`src/rtl/chip8_mem_arbiter.sv`:
```
// Arbiter for the shared single-port CHIP-8 RAM: loader priority, CPU/GPU round-robin,
// per-master lock for multi-byte bursts, and a registered one-cycle read-valid strobe.
module chip8_mem_arbiter #(
  parameter int ADDR_W = 12,
  parameter int DATA_W = 8
) (
  input  logic              clk,
  input  logic              reset,
  input  logic              ld_req,
  input  logic              ld_we,
  input  logic              ld_lock,
  input  logic [ADDR_W-1:0] ld_addr,
  input  logic [DATA_W-1:0] ld_wdata,
  output logic              ld_gnt,
  output logic              ld_rvalid,
  input  logic              cpu_req,
  input  logic              cpu_we,
  input  logic              cpu_lock,
  input  logic [ADDR_W-1:0] cpu_addr,
  input  logic [DATA_W-1:0] cpu_wdata,
  output logic              cpu_gnt,
  output logic              cpu_rvalid,
  input  logic              gpu_req,
  input  logic              gpu_we,
  input  logic              gpu_lock,
  input  logic [ADDR_W-1:0] gpu_addr,
  input  logic [DATA_W-1:0] gpu_wdata,
  output logic              gpu_gnt,
  output logic              gpu_rvalid,
  output logic [DATA_W-1:0] rdata,
  output logic              mem_en,
  output logic              mem_we,
  output logic [ADDR_W-1:0] mem_addr,
  output logic [DATA_W-1:0] mem_wdata,
  input  logic [DATA_W-1:0] mem_rdata,
  output logic [1:0]        dbg_owner,
  output logic              dbg_rr
);

  // Handshake: a master raises x_req with x_we/x_addr/x_wdata/x_lock stable and holds them
  // until x_gnt; the access commits at the rising edge where x_gnt is high. A granted read
  // is answered by x_rvalid (with rdata) for exactly the following cycle.

  typedef enum logic [1:0] {
    OWN_NONE = 2'd0,
    OWN_LD   = 2'd1,
    OWN_CPU  = 2'd2,
    OWN_GPU  = 2'd3
  } owner_t;

  owner_t            owner_q, owner_d;
  owner_t            win;
  logic              rr_q, rr_d;
  logic [2:0]        rd_pend_q, rd_pend_d;  // bit 0 = ld, 1 = cpu, 2 = gpu
  logic              owner_req;
  logic              win_lock;

  always_ff @(posedge clk or negedge reset) begin
    if (!reset) begin
      owner_q   <= OWN_NONE;
      rr_q      <= 1'b0;
      rd_pend_q <= 3'b000;
    end else begin
      owner_q   <= owner_d;
      rr_q      <= rr_d;
      rd_pend_q <= rd_pend_d;
    end
  end

  // Winner selection; nothing is granted while reset is asserted.
  always_comb begin
    win       = OWN_NONE;
    owner_req = 1'b0;
    case (owner_q)
      OWN_LD:  owner_req = ld_req;
      OWN_CPU: owner_req = cpu_req;
      OWN_GPU: owner_req = gpu_req;
      default: owner_req = 1'b0;
    endcase
    if (reset) begin
      if (owner_req)                win = owner_q;
      else if (ld_req)              win = OWN_LD;
      else if (cpu_req && gpu_req)  win = rr_q ? OWN_GPU : OWN_CPU;
      else if (cpu_req)             win = OWN_CPU;
      else if (gpu_req)             win = OWN_GPU;
    end
  end

  always_comb begin
    mem_en    = 1'b0;
    mem_we    = 1'b0;
    mem_addr  = '0;
    mem_wdata = '0;
    win_lock  = 1'b0;
    ld_gnt    = 1'b0;
    cpu_gnt   = 1'b0;
    gpu_gnt   = 1'b0;
    owner_d   = owner_req ? owner_q : OWN_NONE;
    rr_d      = rr_q;
    rd_pend_d = 3'b000;
    case (win)
      OWN_LD: begin
        ld_gnt    = 1'b1;
        mem_en    = 1'b1;
        mem_we    = ld_we;
        mem_addr  = ld_addr;
        mem_wdata = ld_wdata;
        win_lock  = ld_lock;
        rd_pend_d = ld_we ? 3'b000 : 3'b001;
      end
      OWN_CPU: begin
        cpu_gnt   = 1'b1;
        mem_en    = 1'b1;
        mem_we    = cpu_we;
        mem_addr  = cpu_addr;
        mem_wdata = cpu_wdata;
        win_lock  = cpu_lock;
        rr_d      = 1'b1;
        rd_pend_d = cpu_we ? 3'b000 : 3'b010;
      end
      OWN_GPU: begin
        gpu_gnt   = 1'b1;
        mem_en    = 1'b1;
        mem_we    = gpu_we;
        mem_addr  = gpu_addr;
        mem_wdata = gpu_wdata;
        win_lock  = gpu_lock;
        rr_d      = 1'b0;
        rd_pend_d = gpu_we ? 3'b000 : 3'b100;
      end
      default: ;
    endcase
    if (win != OWN_NONE) owner_d = win_lock ? win : OWN_NONE;
  end

  assign ld_rvalid  = rd_pend_q[0];
  assign cpu_rvalid = rd_pend_q[1];
  assign gpu_rvalid = rd_pend_q[2];
  assign rdata      = mem_rdata;
  assign dbg_owner  = owner_q;
  assign dbg_rr     = rr_q;

endmodule

```
`config.mk`:
```
export PLATFORM = asap7
export DESIGN_NAME = chip8_mem_arbiter
export DESIGN_NICKNAME = d
export VERILOG_FILES = /design/src/rtl/chip8_mem_arbiter.sv
export SDC_FILE = /design/constraint.sdc
export NUM_CORES = 1
export LEC_CHECK = 0
export BUFFER_PORTS_ARGS = -buffer_cell BUFx2_ASAP7_75t_R
export CAP_MARGIN = 20
export CORE_UTILIZATION = 33
export CORNER = TC
export CTS_CLUSTER_DIAMETER = 20
export DETAILED_ROUTE_END_ITERATION = 12
export PLACE_DENSITY = 0.79
export SYNTH_ARGS = -nofsm -noshare
export SYNTH_HDL_FRONTEND = slang
export SYNTH_SLANG_ARGS = --single-unit
```
`constraint.sdc`:
```
# times in ps, capacitances in fF
create_clock -name clk -period 246 [get_ports clk]
set_clock_uncertainty 10 [all_clocks]
set_input_delay 12.3 -clock clk [delete_from_list [all_inputs] [get_ports clk]]
set_output_delay 12.3 -clock clk [all_outputs]
set_load 0.5 [all_outputs]
```
==> out/summary.md, run 1 <==
* complete, but fails checks — result of the run
* setup timing — violated checks
* 69.7 um^2 — Total Die Area
* 72.1% — fraction of layout cells with a size suffix above 1
* 0 — GRT overflow
* 3 — TritonCTS buffer count
* output port — endpoint type of the worst setup path
* 23 — placement row count
* 22 — pin count of the biggest net entering global routing
* 1 — count of H-tree levels built during CTS
* primary input to async pin — Hold/Removal Path Class
* 0 — remaining antenna violation count after routing
* 9.3% — clock network fraction of total power
* rd_pend_q[1]$_DFF_PN0_ — worst reg2reg path endpoint
* flop — crit start category
* 209 — number of filler cells placed in the layout
* 462 um — Total Routed Length
* 35 ps — source-to-sink clock delay at the later pin of the worst-skew pair
* -22 ps — Worst R2R Setup Slack
* AO221x2_ASAP7_75t_R — area leader, netlist
* 111 — post-synthesis instance total
* 0 — count of inserted antenna diode cells
* 62.0% — Final Core Density
* 100% — share of async-settable or async-resettable flops after synthesis
* 21 — worst-path fanout max
* 25 x AND3x1_ASAP7_75t_R, 17 x AO221x2_ASAP7_75t_R, 12 x BUFx2_ASAP7_75t_R — Commonest cells post-synth
* 0.00280 V — maximum VDD drop
* 294 ps — worst endpoint data arrival time
* 44.0 ps — Slew @ Worst Pin
* 1 — count of synthesis-stage warnings from yosys
* 6 — number of clock sinks
* 8.04% — overall track demand over capacity in global routing
* 396 um — detailed-placement wirelength estimate
* 20.5% — fraction of synthesized cell area taken by the top area cell type
* 0.120 um^2 — Avg Cell Area, Syn
* 720 um — first-pass GRT wire length
* 1.66 um — Avg WL per Cell
* flop to output port — path type of the worst setup path
* AO221x2_ASAP7_75t_R 20%, DFFASRHQNx1_ASAP7_75t_R 17%, AND3x1_ASAP7_75t_R 16% — biggest area contributors in the synthesized netlist
* dbg_owner[0]$_DFFE_PN0P_ — launching element of the worst setup path
* 0.565 — gp weighted congestion
* dbg_owner[0]$_DFFE_PN0P_ — reg-to-reg startpoint
* 1.58 ps — hold_ws
* 17.1% — sequential fraction of the synthesis area
* 8.35 um — Die Span X
* 33.9% — initial core utilization
* 316 ps — final critical path time including I/O delays and setup
* 23.2 um^2 — dpl cell area
* yes — unrepaired setup endpoints after global routing
* 39.2 um^2 — placeable core region
* 0.000154 W — Internal Pwr Total
* DFFASRHQNx1_ASAP7_75t_R — commonest register cell after synthesis
* 101 — number of buffers inserted by port buffering
* 13.9% — sequential cell fraction of total power
* 12 ps — post-CTS clock slew at the launch and capture registers of the worst setup and hold paths
* 76.7% — Combinational Power Share
* 0 — max-slew violation count
* 0 — number of remaining DRC errors
* 34.4% — switching share of power
* 30 — distinct cell type count of the synthesized netlist
* 82.8% — synth-to-layout area growth
* 314 — Total Nets Final
* 39 — 1st-iter DRT viols
* 0 — final hold violations
* 1647 — vias in the first global route
* 129% — post-route fraction of the period consumed by the critical path
* -70.4 ps — Final Worst Setup Slack
* 6 — register bit count reported by yosys
* 2 — clock buffer depth
* 6.02 — detailed-route vias per instance
* -29.4 ps — Post-Place Setup Slack
* 118 — I/O pin total
* 3160 MHz — upper clock frequency limit
* 0 — count of max-cap constraint violations
* done — CTS tree
* 9670 nW/um^2 — pwr dens
* 86.3% — Relative slew margins
* 4 — Pre-antenna DRT Iters
* 7 — cell count of the worst reg-to-reg path
* 21.4 nW — leakage power of the design
* 13.3 um^2 — combined area of all synthesized cells
* 29 — final setup fails
* 1680 — vias after detailed routing
* 0.0000810 W — switching power
* BUFx2_ASAP7_75t_R — Clock Tree Root
* 24.3 um^2 — final std cell area, no fill
* AND3x1_ASAP7_75t_R — most numerous cell in the Yosys netlist
* 224 ps — Worst Path Required
* 8.35 um — height of the die
-- cell type report --
cell class	instances	area, um^2	share of cell area [%]
flip-flops and latches	6	2.27	9.35
well taps	46	1.34	5.51
tie cells	6	0.262	1.08
repair buffers	133	10.7	44.2
clock buffers	3	0.219	0.899
multi-input cells	74	8.97	36.8
inverters	11	0.525	2.16
-- critical path, stage by stage, from the launching register on --
cell	delay (ps)
DFFASRHQNx1_ASAP7_75t_R	65
INVx3_ASAP7_75t_R	12
OR3x1_ASAP7_75t_R	29
OA211x2_ASAP7_75t_R	44
BUFx6f_ASAP7_75t_R	29
AND3x1_ASAP7_75t_R	21
AO221x2_ASAP7_75t_R	35
BUFx3_ASAP7_75t_R	18
-- flip-flops by register name, summed over array words and instances, names as in the netlist --
| name | cells |
|---|---|
| dbg_rr | 1 |
| dbg_owner | 2 |
| rd_pend_q | 3 |
-- how the worst max path moves through the flow --
stage / to / slack, ps / cells past startpoint
after floorplan: mem_addr[0] / -29 / 7
after global placement: mem_wdata[0] / -29 / 9
after detailed placement: mem_wdata[6] / -29 / 9
after CTS: mem_wdata[1] / -68 / 7
after global routing: mem_wdata[6] / -78 / 8
final: mem_wdata[6] / -70 / 7
-- power groups by stage --
stage          combinational, W  sequential [W]  clock (W)
6_report               0.000181       0.0000328  0.0000219
5_1_grt                0.000189       0.0000332  0.0000226
4_1_cts                0.000174       0.0000329  0.0000222
3_5_place_dp           0.000169       0.0000333          0
3_3_place_gp           0.000168       0.0000333          0
2_1_floorplan         0.0000908       0.0000348          0
-- cell families (layout without fill, tap and decap cells) --
group | count (synthesis) | count (layout) | synth area share [%]
AOI/OAI and AO/OA | 35 | 35 | 39.0
DFF | 6 | 6 | 17.1
other | 1 | 6 | 0.329
and+or+nand+nor | 39 | 39 | 26.9
buffers and inverters | 30 | 147 | 16.6
-- placed cells by master, fill, tap and decap left out, types with 4 or more instances in the layout --
cell type                Yosys  final
AO221x2_ASAP7_75t_R         17     17
TIEHIx1_ASAP7_75t_R          1      6
BUFx2_ASAP7_75t_R           12     88
DFFASRHQNx1_ASAP7_75t_R      6      6
INVx1_ASAP7_75t_R            9      9
AO221x1_ASAP7_75t_R          4      4
BUFx3_ASAP7_75t_R            3     42
AND2x2_ASAP7_75t_R           5      4
BUFx6f_ASAP7_75t_R           3      6
AND3x1_ASAP7_75t_R          25     25
-- repair_timing --
item / CTS / global route
setup buffers: 0 / 1
setup endpoints to repair: 28 / 30
gates cloned: 1 / 0
hold buffers: 4 / 0
resized for setup: 6 / 17
pin swaps: 5 / 0
hold endpoints to repair: 9 / 0
-- layer usage --
metal	routed length, um	global-route usage, %
M2	137	13.9
M6	0	0.0960
M7	0	0
M4	82	6.29
M3	198	15.1
M5	43	4.45
-- per-stage QoR --
step | TNS (ps) | power, W | std cells
floorplan | -621 | 0.000126 | 116
CTS | -1573 | 0.000229 | 278
detailed placement | -593 | 0.000202 | 270
global route | -1826 | 0.000244 | 279
global placement | -589 | 0.000202 | 270
finish | -1632 | 0.000235 | 279
Note: power is estimated with default switching activity, not from simulation.
==> run 2: changes to the inputs <==
==> config.mk (replaced) <==
export PLATFORM = asap7
export DESIGN_NAME = chip8_mem_arbiter
export DESIGN_NICKNAME = d
export VERILOG_FILES = /design/src/rtl/chip8_mem_arbiter.sv
export SDC_FILE = /design/constraint.sdc
export NUM_CORES = 1
export LEC_CHECK = 0
export CAP_MARGIN = 20
export CORE_UTILIZATION = 40
export CORNER = TC
export CTS_CLUSTER_DIAMETER = 20
export DETAILED_ROUTE_END_ITERATION = 12
export DONT_BUFFER_PORTS = 1
export SYNTH_ARGS = -nofsm -noshare
export SYNTH_HDL_FRONTEND = slang
export SYNTH_SLANG_ARGS = --single-unit
==> run 2 against run 1 <==
Effect of this change: the run still ends with setup timing unresolved; non-clock buffer count shrank 96; register-to-register slack worse by 11 ps; critical path depth decreased by 2; critical path type unchanged; critical endpoint is now mem_wdata[0].
==> out/summary.md, run 2 (synthesized netlist as in run 1, its figures left out) <==
* 0 — count of max-cap constraint violations, unchanged
* flop to output port — path type of the worst setup path, unchanged
* 118 — I/O pin total, unchanged
* 306 ps — final critical path time including I/O delays and setup, was 316 ps
* 0 — max-slew violation count, unchanged
* 44.7 ps — Slew @ Worst Pin, was 44.0 ps
* 0.000193 W — overall power after layout, was 0.000235 W
* 21 — placement row count, was 23
* 29 — final setup fails, unchanged
* 73 ps — largest stage delay on the critical path, was 65 ps
* 0 — number of buffers inserted by port buffering, was 101
* 1380 — vias in the first global route, was 1647
* 41.0% — initial core utilization, was 33.9%
* 8.18% — overall track demand over capacity in global routing, was 8.04%
* 21 — worst-path fanout max, unchanged
* 3 — flip-flop count of the largest register after layout, unchanged
* 425 um — Total Routed Length, was 462 um
* 632 um — first-pass GRT wire length, was 720 um
* 0.620 — gp weighted congestion, was 0.565
* 0 — count of inserted antenna diode cells, unchanged
* BUFx2_ASAP7_75t_R — Clock Tree Root, unchanged
* -22.5 ps — Post-Place Setup Slack, was -29.4 ps
* 7.55 — detailed-route vias per instance, was 6.02
* 23 — pin count of the biggest net entering global routing, was 22
* flop — crit start category, unchanged
* 347 um — detailed-placement wirelength estimate, was 396 um
* 31.0% — synth-to-layout area growth, was 82.8%
* 3 — TritonCTS buffer count, unchanged
* 13.8 nW — leakage power of the design, was 21.4 nW
* 0 — final hold violations, unchanged
* rd_pend_q — register name with the most flops, unchanged
* 7.77 um — height of the die, was 8.35 um
* -1422 ps — total negative slack for setup checks, was -1632 ps
* 54.0% — fraction of layout cells with a size suffix above 1, was 72.1%
* 4 — Pre-antenna DRT Iters, unchanged
* OR3x1, OA211x2, AOI21x1, BUFx6f, AO221x2 — crit path cell chain, was INVx3, OR3x1, OA211x2, BUFx6f, AND3x1, AO221x2, BUFx3
* complete, but fails checks — result of the run, unchanged
* 2 — clock buffer depth, unchanged
* 0.00489 V — maximum VDD drop, was 0.00280 V
* dbg_owner[1]$_DFFE_PN0P_ — reg-to-reg startpoint, was dbg_owner[0]$_DFFE_PN0P_
* -59.5 ps — Final Worst Setup Slack, was -70.4 ps
* 60.3 um^2 — Total Die Area, was 69.7 um^2
* 0 — number of remaining DRC errors, unchanged
* 11000 nW/um^2 — pwr dens, was 9670 nW/um^2
* 6 — number of clock sinks, unchanged
* 7.77 um — Die Span X, was 8.35 um
* 13 ps — post-CTS clock slew at the launch and capture registers of the worst setup and hold paths, was 12 ps
* 2.37 um — Avg WL per Cell, was 1.66 um
* 1 — count of H-tree levels built during CTS, unchanged
* 170 — number of filler cells placed in the layout, was 209
* 4 — worst hold path cell count
* 3.18 ps — hold_ws, was 1.58 ps
* 6 — cell count of the worst reg-to-reg path, was 7
* 0 — GRT overflow, unchanged
* -33 ps — Worst R2R Setup Slack, was -22 ps
* 3270 MHz — upper clock frequency limit, was 3160 MHz
* 59 — 1st-iter DRT viols, was 39
* 36 ps — source-to-sink clock delay at the later pin of the worst-skew pair, was 35 ps
* 0 — remaining antenna violation count after routing, unchanged
* AND3x1_ASAP7_75t_R — most common cell after layout, fill and taps aside, was BUFx2_ASAP7_75t_R
* 283 ps — worst endpoint data arrival time, was 294 ps
* 1351 — vias after detailed routing, was 1680
* 124% — post-route fraction of the period consumed by the critical path, was 129%
* output port — endpoint type of the worst setup path, unchanged
* 224 ps — Worst Path Required, about the same
* 32.5 um^2 — placeable core region, was 39.2 um^2
* rd_pend_q[0]$_DFF_PN0_ — Min-Delay Endpoint
* primary input to flop — Hold/Removal Path Class, was primary input to async pin
* yes — unrepaired setup endpoints after global routing, unchanged
* dbg_owner[0]$_DFFE_PN0P_ — worst reg2reg path endpoint, was rd_pend_q[1]$_DFF_PN0_
* 86.0% — Relative slew margins, was 86.3%
* 24 x AND3x1_ASAP7_75t_R, 17 x AO221x2_ASAP7_75t_R, 17 x BUFx3_ASAP7_75t_R — leading cell types in the layout, fill and taps excluded, was 88 x BUFx2_ASAP7_75t_R, 42 x BUFx3_ASAP7_75t_R, 25 x AND3x1_ASAP7_75t_R
* 218 — Total Nets Final, was 314
* DFFASRHQNx1_ASAP7_75t_R — highest-delay cell along the critical path, unchanged
* ld_we — startpoint of the most critical hold path
* setup timing — violated checks, unchanged
* done — CTS tree, unchanged
[run 2: worst max-delay path, delay by kind of cell, from the launching register on]
family | cells | cell delay [ps]
AOI/OAI and AO/OA | 3 | 105
and+or+nand+nor | 1 | 37
DFF | 1 | 73
buffers and inverters | 1 | 26
[run 2: worst max path at each step]
stage	from	to	slack, ps	cells past startpoint
after floorplan	dbg_owner[0]$_DFFE_PN0P_	mem_addr[0]	-29	7
after global placement	dbg_owner[1]$_DFFE_PN0P_	mem_wdata[6]	-17	5
after detailed placement	dbg_owner[1]$_DFFE_PN0P_	dbg_owner[1]$_DFFE_PN0P_	-23	5
after CTS	dbg_owner[1]$_DFFE_PN0P_	mem_wdata[0]	-56	5
after global routing	dbg_owner[1]$_DFFE_PN0P_	mem_addr[9]	-66	5
final	dbg_owner[1]$_DFFE_PN0P_	mem_wdata[0]	-60	5
[run 2: metal layers]
layer | part of all wire (%) | track usage [%] | vias up | wire length, um
M1 | - | - | 463 | -
M6 | 0 | 0.109 | 0 | 0
M7 | 0 | 0 | - | 0
M3 | 38 | 14.4 | 167 | 163
M5 | 14 | 5.16 | 2 | 61
M4 | 20 | 6.93 | 79 | 83
M2 | 28 | 14.3 | 640 | 117
[run 2: cell type report]
class                           instances  area [um^2]  area share (%)
Sequential cell                         6         2.27            13.0
Multi-Input combinational cell         74         9.36            53.7
Clock buffer                            3        0.219            1.25
Inverter                               11        0.525            3.01
Timing Repair Buffer                   37         3.57            20.5
Tap cell                               42         1.22            7.02
Tie cell                                6        0.262            1.51
[run 2: per-stage QoR]
stage | utilization [%] | std cells | cell area, um^2
floorplan | - | 116 | 13.7
global placement | 45.9 | 158 | 14.9
detailed placement | 45.9 | 158 | 14.9
CTS | 53.1 | 179 | 17.2
global route | 53.7 | 179 | 17.4
finish | 53.7 | 179 | 17.4
[run 2: power by group]
group | switching (W) | total, W | internal (W)
clock | 0.0000106 | 0.0000230 | 0.0000124
combinational | 0.0000570 | 0.000136 | 0.0000794
sequential | 0.00000453 | 0.0000333 | 0.0000288
[run 2: what timing repair did]
action	CTS	global route
cloned	0	0
setup buffers	5	0
setup endpoints to repair	29	31
pin swaps	9	4
hold buffers	13	0
gates resized for setup	14	3
hold endpoints to repair	11	0
==> run 3: changes to the inputs <==
--- a/config.mk
+++ b/config.mk
@@ -11,6 +11,7 @@
 export CTS_CLUSTER_DIAMETER = 20
 export DETAILED_ROUTE_END_ITERATION = 12
 export DONT_BUFFER_PORTS = 1
+export SKIP_CTS_REPAIR_TIMING = 1
 export SYNTH_ARGS = -nofsm -noshare
 export SYNTH_HDL_FRONTEND = slang
 export SYNTH_SLANG_ARGS = --single-unit
==> run 3 against run 2 <==
Effect of this change: die area unchanged; critical path depth unchanged; routed wire length fell by 1.2%; largest power group unchanged; first-iteration DRC count is 8.5% lower; total power fell by 6.1%; combinational power decreased by 8%; the run still ends with setup timing unresolved; critical path type unchanged.
==> out/summary.md, run 3 (synthesized netlist as in run 1, its figures left out) <==
* 0.620 — gp weighted congestion, unchanged
* 1 — count of H-tree levels built during CTS, unchanged
* 3 — TritonCTS buffer count, unchanged
* 32.5 um^2 — placeable core region, unchanged
* 14.9 um^2 — dpl cell area, unchanged
* 0.00528 V — maximum VDD drop, was 0.00489 V
* 420 um — Total Routed Length, was 425 um
* complete, but fails checks — result of the run, unchanged
* 2.40 um — Avg WL per Cell, was 2.37 um
* 23 — pin count of the biggest net entering global routing, unchanged
* 158 — total instance count after detailed placement, unchanged
* 7.59% — overall track demand over capacity in global routing, was 8.18%
* 25 x AND3x1_ASAP7_75t_R, 17 x AO221x2_ASAP7_75t_R, 16 x BUFx2_ASAP7_75t_R — leading cell types in the layout, fill and taps excluded, was 24 x AND3x1_ASAP7_75t_R, 17 x AO221x2_ASAP7_75t_R, 17 x BUFx3_ASAP7_75t_R
* 224 ps — Worst Path Required, about the same
* 175 — final instance count without filler cells, was 179
* 21 — placement row count, unchanged
* 118 — I/O pin total, unchanged
* 7.54 — detailed-route vias per instance, was 7.55
* 0 — final hold violations, unchanged
* 44.3 ps — Slew @ Worst Pin, was 44.7 ps
* 123% — post-route fraction of the period consumed by the critical path, was 124%
* 0 — count of inserted antenna diode cells, unchanged
* done — CTS tree, unchanged
* BUFx2_ASAP7_75t_R — Clock Tree Root, unchanged
* yes — unrepaired setup endpoints after global routing, unchanged
* 41.0% — initial core utilization, unchanged
* 347 um — detailed-placement wirelength estimate, unchanged
* 36 ps — source-to-sink clock delay at the later pin of the worst-skew pair, about the same
* output port — endpoint type of the worst setup path, unchanged
* 0 — GRT overflow, unchanged
* 13 — worst-path fanout max, was 21
* 10900 nW/um^2 — pwr dens, was 11000 nW/um^2
* 29 — final setup fails, unchanged
* 3 — flip-flop count of the largest register after layout, unchanged
* AND3x1_ASAP7_75t_R — most common cell after layout, fill and taps aside, unchanged
* 6 — number of clock sinks, unchanged
* 60.3 um^2 — Total Die Area, unchanged
* setup timing — violated checks, unchanged
* 78 um — M4 WL, was 83 um
* 16.5 um^2 — final std cell area, no fill, was 17.4 um^2
* flop to output port — path type of the worst setup path, unchanged
* 3290 MHz — upper clock frequency limit, was 3270 MHz
* 12.5 nW — leakage power of the design, was 13.8 nW
* 1298 — vias in the first global route, was 1380
* -57.6 ps — Final Worst Setup Slack, was -59.5 ps
* 156 um — Detail Route M3 WL, was 163 um
* -22.5 ps — Post-Place Setup Slack, unchanged
* 24.3% — synth-to-layout area growth, was 31.0%
* 13 ps — post-CTS clock slew at the launch and capture registers of the worst setup and hold paths, about the same
* flop — crit start category, unchanged
* 304 ps — final critical path time including I/O delays and setup, was 306 ps
* 51.9% — fraction of layout cells with a size suffix above 1, was 54.0%
* 1319 — vias after detailed routing, was 1351
* 214 — Total Nets Final, was 218
* 0 — count of max-cap constraint violations, unchanged
* 7.77 um — height of the die, unchanged
* 86.2% — Relative slew margins, was 86.0%
* 0 — number of buffers inserted by port buffering, unchanged
* rd_pend_q — register name with the most flops, unchanged
* 4 — Pre-antenna DRT Iters, unchanged
* 54 — 1st-iter DRT viols, was 59
* 2 — clock buffer depth, unchanged
* 584 um — first-pass GRT wire length, was 632 um
* 281 ps — worst endpoint data arrival time, was 283 ps
* 7.77 um — Die Span X, unchanged
* primary input to flop — Hold/Removal Path Class, unchanged
* 122 um — DRT M2 WL, was 117 um
* 0 — number of remaining DRC errors, unchanged
* 0 — remaining antenna violation count after routing, unchanged
* 0 — max-slew violation count, unchanged
run 3: cell types whose count changed in the layout (fill, tap and decap cells not counted), sizes merged:
cell  change
BUF       -4
run 3: metal layers:
| metal | up-vias | global-route usage [%] | part of all wire [%] |
|---|---|---|---|
| M2 | 625 | 12.9 | 29 |
| M6 | 0 | 0.109 | 0 |
| M1 | 456 | - | - |
| M5 | 2 | 5.60 | 15 |
| M4 | 83 | 7.14 | 19 |
| M7 | - | 0 | 0 |
| M3 | 153 | 12.6 | 37 |
run 3: power breakdown:
part | switching, W | total, W | internal (W)
Clock | 0.0000103 | 0.0000227 | 0.0000124
Sequential | 0.00000453 | 0.0000333 | 0.0000288
Combinational | 0.0000539 | 0.000125 | 0.0000710
Total | 0.0000687 | 0.000181 | 0.000112
run 3: metrics by stage:
stage | util (%) | hold slack [ps] | TNS [ps] | power [W]
final | 51.0 | 3.20 | -1361 | 0.000181
after global routing | 51.0 | 3.87 | -1569 | 0.000189
after CTS | 46.6 | -58.8 | -1419 | 0.000173
after detailed placement | 45.9 | -18.7 | -465 | 0.000150
after global placement | 45.9 | -18.7 | -356 | 0.000149
after floorplan | - | -18.9 | -621 | 0.000126
run 3: path summary, 6_finish.rpt:
| kind | from | end | slack (ps) | cells after the start |
|---|---|---|---|---|
| min in group asynchronous | reset | rd_pend_q[2]$_DFF_PN0_ | 8 | 4 |
| worst max-delay path | dbg_owner[1]$_DFFE_PN0P_ | mem_addr[6] | -58 | 5 |
| max in group asynchronous | reset | dbg_rr$_DFFE_PN0P_ | 203 | 4 |
| worst max register to register | dbg_owner[1]$_DFFE_PN0P_ | dbg_owner[1]$_DFFE_PN0P_ | -23 | 5 |
| worst min-delay path | ld_we | rd_pend_q[0]$_DFF_PN0_ | 3 | 4 |
| worst min register to register | dbg_rr$_DFFE_PN0P_ | dbg_rr$_DFFE_PN0P_ | 83 | 3 |
run 3: worst max-delay path, cell delays in order (launching register included):
cell and delay [ps]:
DFFASRHQNx1_ASAP7_75t_R 72, OR3x1_ASAP7_75t_R 37, OA211x2_ASAP7_75t_R 46, BUFx4f_ASAP7_75t_R 31, AND3x1_ASAP7_75t_R 21, AO221x2_ASAP7_75t_R 35
run 3: cell type report:
cell class / count / area (um^2)
Inverter: 11 / 0.525
Multi-Input combinational cell: 74 / 9.08
Timing Repair Buffer: 33 / 2.96
Tap cell: 42 / 1.22
Clock buffer: 3 / 0.219
Tie cell: 6 / 0.262
Fill cell: 182 / 15.9
Sequential cell: 6 / 2.27
